===== src/rtl/quad_rotary_decoder.sv =====
// ============================================================================
// Module   : quad_rotary_decoder
// Purpose  : Quadrature rotary encoder decoder with synchroniser, debounce,
//            x1/x4 decode and a wrapping or saturating up/down position count.
// Revision : 1.0
// ============================================================================
`default_nettype none

module quad_rotary_decoder #(
    parameter int CNT_W    = 8,
    parameter int DEB_CYC  = 4,
    parameter int MODE     = 0,
    parameter int SATURATE = 0
) (
    input  logic             clk,
    input  logic             rst,
    input  logic             a,
    input  logic             b,
    input  logic             clr,
    output logic [CNT_W-1:0] cnt,
    output logic             step,
    output logic             dir,
    output logic             err
);

    localparam int DW = (DEB_CYC > 1) ? $clog2(DEB_CYC) : 1;
    localparam logic [DW-1:0] C_DEB_LAST = DW'(DEB_CYC - 1);

    typedef enum logic {
        ST_INIT = 1'b0,
        ST_RUN  = 1'b1
    } state_t;

    state_t                 state_q, state_d;
    logic [1:0]             init_q, init_d;
    // Channel pairs are packed as {A, B}
    logic [1:0]             s1_q, s2_q;
    logic [1:0]             filt_q, filt_d;
    logic [1:0]             prev_q, prev_d;
    logic [1:0][DW-1:0]     deb_q, deb_d;
    logic [CNT_W-1:0]       cnt_q, cnt_d;
    logic                   step_q, step_d;
    logic                   dir_q, dir_d;
    logic                   err_q, err_d;

    logic                   inc, dec, bad;
    logic [1:0]             pos_new, pos_old, pos_delta;

    always_comb begin
        state_d   = state_q;
        init_d    = init_q;
        filt_d    = filt_q;
        prev_d    = filt_q;
        deb_d     = deb_q;
        cnt_d     = cnt_q;
        step_d    = 1'b0;
        err_d     = 1'b0;
        dir_d     = dir_q;
        inc       = 1'b0;
        dec       = 1'b0;
        bad       = 1'b0;
        // Gray {A,B} 00,10,11,01 maps to positions 0..3 as {B, A^B}
        pos_new   = {filt_q[0], filt_q[1] ^ filt_q[0]};
        pos_old   = {prev_q[0], prev_q[1] ^ prev_q[0]};
        pos_delta = pos_new - pos_old;

        case (state_q)
            ST_INIT: begin
                // prev follows the freshly loaded level so RUN starts with no edge
                filt_d = s2_q;
                prev_d = s2_q;
                deb_d  = '0;
                init_d = init_q + 2'd1;
                if (init_q == 2'd2) begin
                    state_d = ST_RUN;
                end
            end
            ST_RUN: begin
                for (int ch = 0; ch < 2; ch++) begin
                    if (s2_q[ch] != filt_q[ch]) begin
                        if (deb_q[ch] == C_DEB_LAST) begin
                            filt_d[ch] = s2_q[ch];
                            deb_d[ch]  = '0;
                        end else begin
                            deb_d[ch]  = deb_q[ch] + DW'(1);
                        end
                    end else begin
                        deb_d[ch] = '0;
                    end
                end

                if (MODE == 0) begin
                    if (!prev_q[1] && filt_q[1]) begin
                        inc = ~filt_q[0];
                        dec = filt_q[0];
                    end
                end else begin
                    inc = (pos_delta == 2'd1);
                    dec = (pos_delta == 2'd3);
                    bad = (pos_delta == 2'd2);
                end

                err_d = bad;
                if (inc || dec) begin
                    step_d = 1'b1;
                    dir_d  = inc;
                    if (inc) begin
                        if (!(SATURATE != 0 && cnt_q == {CNT_W{1'b1}})) begin
                            cnt_d = cnt_q + CNT_W'(1);
                        end
                    end else begin
                        if (!(SATURATE != 0 && cnt_q == '0)) begin
                            cnt_d = cnt_q - CNT_W'(1);
                        end
                    end
                end
            end
            default: state_d = ST_INIT;
        endcase

        if (clr) begin
            cnt_d = '0;
        end
    end

    always_ff @(posedge clk) begin
        if (rst) begin
            state_q <= ST_INIT;
            init_q  <= 2'd0;
            s1_q    <= 2'b00;
            s2_q    <= 2'b00;
            filt_q  <= 2'b00;
            prev_q  <= 2'b00;
            deb_q   <= '0;
            cnt_q   <= '0;
            step_q  <= 1'b0;
            dir_q   <= 1'b0;
            err_q   <= 1'b0;
        end else begin
            state_q <= state_d;
            init_q  <= init_d;
            s1_q    <= {a, b};
            s2_q    <= s1_q;
            filt_q  <= filt_d;
            prev_q  <= prev_d;
            deb_q   <= deb_d;
            cnt_q   <= cnt_d;
            step_q  <= step_d;
            dir_q   <= dir_d;
            err_q   <= err_d;
        end
    end

    assign cnt  = cnt_q;
    assign step = step_q;
    assign dir  = dir_q;
    assign err  = err_q;

endmodule

`default_nettype wire


===== config.mk =====
export PLATFORM = asap7
export DESIGN_NAME = quad_rotary_decoder
export DESIGN_NICKNAME = d
export VERILOG_FILES = /design/src/rtl/quad_rotary_decoder.sv
export SDC_FILE = /design/constraint.sdc
export NUM_CORES = 1
export LEC_CHECK = 0
export BUFFER_PORTS_ARGS = -buffer_cell BUFx4_ASAP7_75t_R
export CAP_MARGIN = 40
export CORE_MARGIN = 0.75
export CORE_UTILIZATION = 30
export CORNER = BC
export DETAILED_ROUTE_END_ITERATION = 6
export GPL_ROUTABILITY_DRIVEN = 0
export PLACE_DENSITY = 0.54
export SLEW_MARGIN = 20
export SYNTH_ARGS = -nofsm -noshare
export SYNTH_HDL_FRONTEND = slang
export SYNTH_SLANG_ARGS = --single-unit

===== constraint.sdc =====
# times in ps, capacitances in fF
create_clock -name clk -period 280 [get_ports clk]
set_clock_uncertainty 5 [all_clocks]
set_input_delay 14 -clock clk [delete_from_list [all_inputs] [get_ports clk]]
set_output_delay 14 -clock clk [all_outputs]
set_load 5 [all_outputs]

==> metrics.md <==
| Metric | Value |
|---|---|
| Routed Wire Length | 331 µm |
| Clk pwr share | ~22% |
| Netlist cell types | 36 |
| Starting density of the core | 31.2% |
| Fin crit share | 78.9% |
| CP Class | reg -> reg |
| TritonCTS Sinks | 24 |
| WP data required | 306 ps |
| Most frequent cells in the layout | DFFHQNx1 (24), INVx1 (16), AND3x1 (15) |
| DP HPWL | 243 µm |
| Max-slew violations | 0 |
| Largest net degree at the start of global routing | 15 |
| Logic pwr share | between 20% and 30% |
| Tightest Pin Transition | 68.6 ps |
| Sw Pwr | 79.6 µW |
| Relative slew slack | 78.6% |
| Crit path arrival time | about 250 ps |
| Most common cell after layout, fill and taps aside | DFFHQNx1 |
| DRC Markers | 0 |
| DR WL/cell | 1.54 µm |
| Crit start category | register |
| H-tree depth | 1 |
| Mapped Avg Cell Area | 0.132 µm² |
| R2r startpoint | filt_q[1]$_SDFFE_PP0P_ |
| Synthesized cell area | 18.5 µm² |
| Resized cells post-CTS | 0 |
| Share of layout cells above drive strength 1 | 40.9% |
| Synthesis warning total | 1 |
| P_int | 188 µW |
| Global-route wire length before repair | 542 µm |
| Clk pin slew, worst setup/hold paths | 33 ps |
| DIE WIDTH | 9.35 µm |
| DRT antenna net count | 0 |
| CTS Buf Count | 3 |
| VDD IR max | 2430 µV |
| Worst Hold Class | in -> reg |
| Number of vias in the routed layout | between 1000 and 1500 |
| Fmax | 4530 MHz |
| Total Routing Usage GR | 4.80% |
| CP Cell Sequence | INVx3 > AND3x1 > FAx1 > INVx1 > AND3x1 > AND3x1 > OR3x1 > AND3x1 |
| Pwr Density | 12400 nW/µm² |
| Syn Inst Count | 140 |
| Area Growth Syn to Fin | 17.0% |
| Status | finished, final reports clean |
| Ys async rst share | 0% |
| Filler Cell Count | 299 |
| CP startpoint | filt_q[1]$_SDFFE_PP0P_ |
| Setup_tns | 0 ps |
| Sequential fraction of design power | a little under three fifths |
| Crit path max fanout | 10 |
| CP max stage delay | 48 ps |
| Seq/Total Area, Yosys | 37.9% |
| Cell depth of the worst setup path | 8 |
| # diodes | 0 |
| Worst Reg-to-Reg Cells | 8 |
| Syn nets | ~150 |
| RSZ-0062 raised after global routing | no |
| Clock Latency Late Sink | 38 ps |
| GR Overflow Total | 0 |
| Drt first pass iters | 2 |
| Final net count | 166 |
| CTS tree | done |
| M4 WL | 21 µm |
| Vias per Instance | between 5 and 6 |
| Post-CTS Hold Buffers | 6 |
| Setup WS pre-CTS | 58.0 ps |
| Die height | 9.35 µm |
| Cell family with most CP delay | simple AND/OR/NAND/NOR gates |
| Fin util | 36.6% |
| Io pins | 16 |
| Core area | around 59 µm² |
| Min Tclk post-route | about 220 ps |
| RR Endpoint | cnt[6]$_SDFFE_PP0P_ |
| Leak | about 0.014 µW |
| Clock buffer depth | 2 |
| MaxCap Viol Count | 0 |
| Crit path to | cnt[6]$_SDFFE_PP0P_ |
| R2R setup slack | roughly 60 ps |
| CP max-delay cell | DFFHQNx1 |
| Wl on M2 | between 100 and 150 µm |
| Routed M3 length | 164 µm |
| Die area | 87.4 µm² |
| CP endpoint kind | register |
| Sw Share | 29.8% |
| Final setup vio count | 0 |
| Std-Cell Rows | 28 |
| Worst Path Buf+Inv | 2 |
| Most common flop cell mapped by yosys | DFFHQNx1 |
| Iter 0 DRT Violations | 31 |
| FF+latch count, synth | 24 |
| IO buf count | 14 |
| CTS Root Cell | BUFx2 |
| Vias in the first global route | 1242 |
| Most frequent CP cell | AND3x1 |
| Postcts setup bufs | 0 |
| PnR worst setup slack | ~60 ps |
| Final hold viol count | 0 |
## Yosys cell counts, drive strengths merged, types with 2 or more instances
| master | count | share of area [%] |
|---|---|---|
| OA211 | 4 | 2.5 |
| AND3 | 15 | 7.1 |
| XOR2 | 4 | 3.5 |
| INV | 20 | 5.4 |
| OAI21 | 4 | 2.5 |
| AND4 | 6 | 3.5 |
| OR5 | 2 | 1.3 |
| NOR2 | 7 | 3.3 |
| DFFHQN | 24 | 38 |
| OR3 | 9 | 4.3 |
| AND2 | 10 | 5.0 |
| OR4 | 2 | 1.1 |
| OA21 | 3 | 1.7 |
| XNOR2 | 4 | 3.5 |
| BUF | 8 | 4.9 |
| OA31 | 2 | 2.4 |
| NAND2 | 4 | 1.9 |
## routing by layer
metal | vias up | track usage, % | share of wire (%)
M7 | - | 0 | 0
M6 | 0 | 0 | 0
M5 | 0 | 1.52 | 2.4
M4 | 9 | 1.41 | 6.3
M3 | 58 | 9.71 | 50
M2 | 706 | 10.6 | 41
M1 | 511 | - | -
## worst reg2reg max path, stage by stage (launching register included)
cell and delay (ps):
DFFHQNx1 48, INVx3 15, AND3x1 27, FAx1 30, INVx1 18, AND3x1 21, AND3x1 23, OR3x1 14
AND3x1 17
## layout make-up
type / count / area [µm²] / area share (%)
Clock buffer: 3 / 0.219 / 1.01
Clock inverter: 1 / 0.0729 / 0.337
Inverter: 20 / 0.991 / 4.58
Multi-Input combinational cell: 87 / 9.55 / 44.1
Sequential cell: 24 / 7.00 / 32.3
Tap cell: 56 / 1.63 / 7.55
Tie cell: 1 / 0.0437 / 0.202
Timing Repair Buffer: 23 / 2.13 / 9.84
## per-stage QoR
step | total power, µW | cells | area (µm²) | hold WS (ps)
floorplan | 207 | 140 | 18.5 | 11.2
global placement | 210 | 205 | 20.9 | 27.2
detailed placement | 211 | 205 | 20.9 | 27.8
CTS | 269 | 215 | 21.6 | 2.72
global route | 277 | 215 | 21.6 | 2.35
finish | 267 | 215 | 21.6 | 3.61
## state kept, by name, indices dropped and copies added, names as in the netlist
signal and flops:
deb_q 4, init_q 2, step 1, cnt 8, state_q 1, filt_q 2, dir 1, s1_q 2
prev_q 1, s2_q 2
## power groups by stage
stage	Sequential (µW)	Clock (µW)	Combinational (µW)
global placement	153	0	56.9
finish	148	59.9	59.3
CTS	148	61.0	59.6
detailed placement	154	0	57.5
floorplan	150	0	56.9
global route	149	65.5	62.0
## logic make-up (layout without fill, tap and decap cells)
kind of cell,Yosys count,in the layout,synth area share (%)
buf+inv,28,47,10.3
simple gates,57,57,28.6
fa+ha+maj,1,1,1.10
xor+xnor,8,8,6.94
flops,24,24,37.9
other cells,1,1,0.237
compound gates,21,21,15.0
## worst min-delay path by stage
stage,start,end,cells past startpoint
global route,rst,filt_q[1]$_SDFFE_PP0P_,4
CTS,rst,filt_q[0]$_SDFFE_PP0P_,4
finish,rst,filt_q[0]$_SDFFE_PP0P_,4
detailed placement,rst,s2_q[1]$_SDFF_PP0_,2
global placement,rst,s2_q[1]$_SDFF_PP0_,2
floorplan,b,s1_q[0]$_SDFF_PP0_,1
Power figures use the tool's default switching activity.
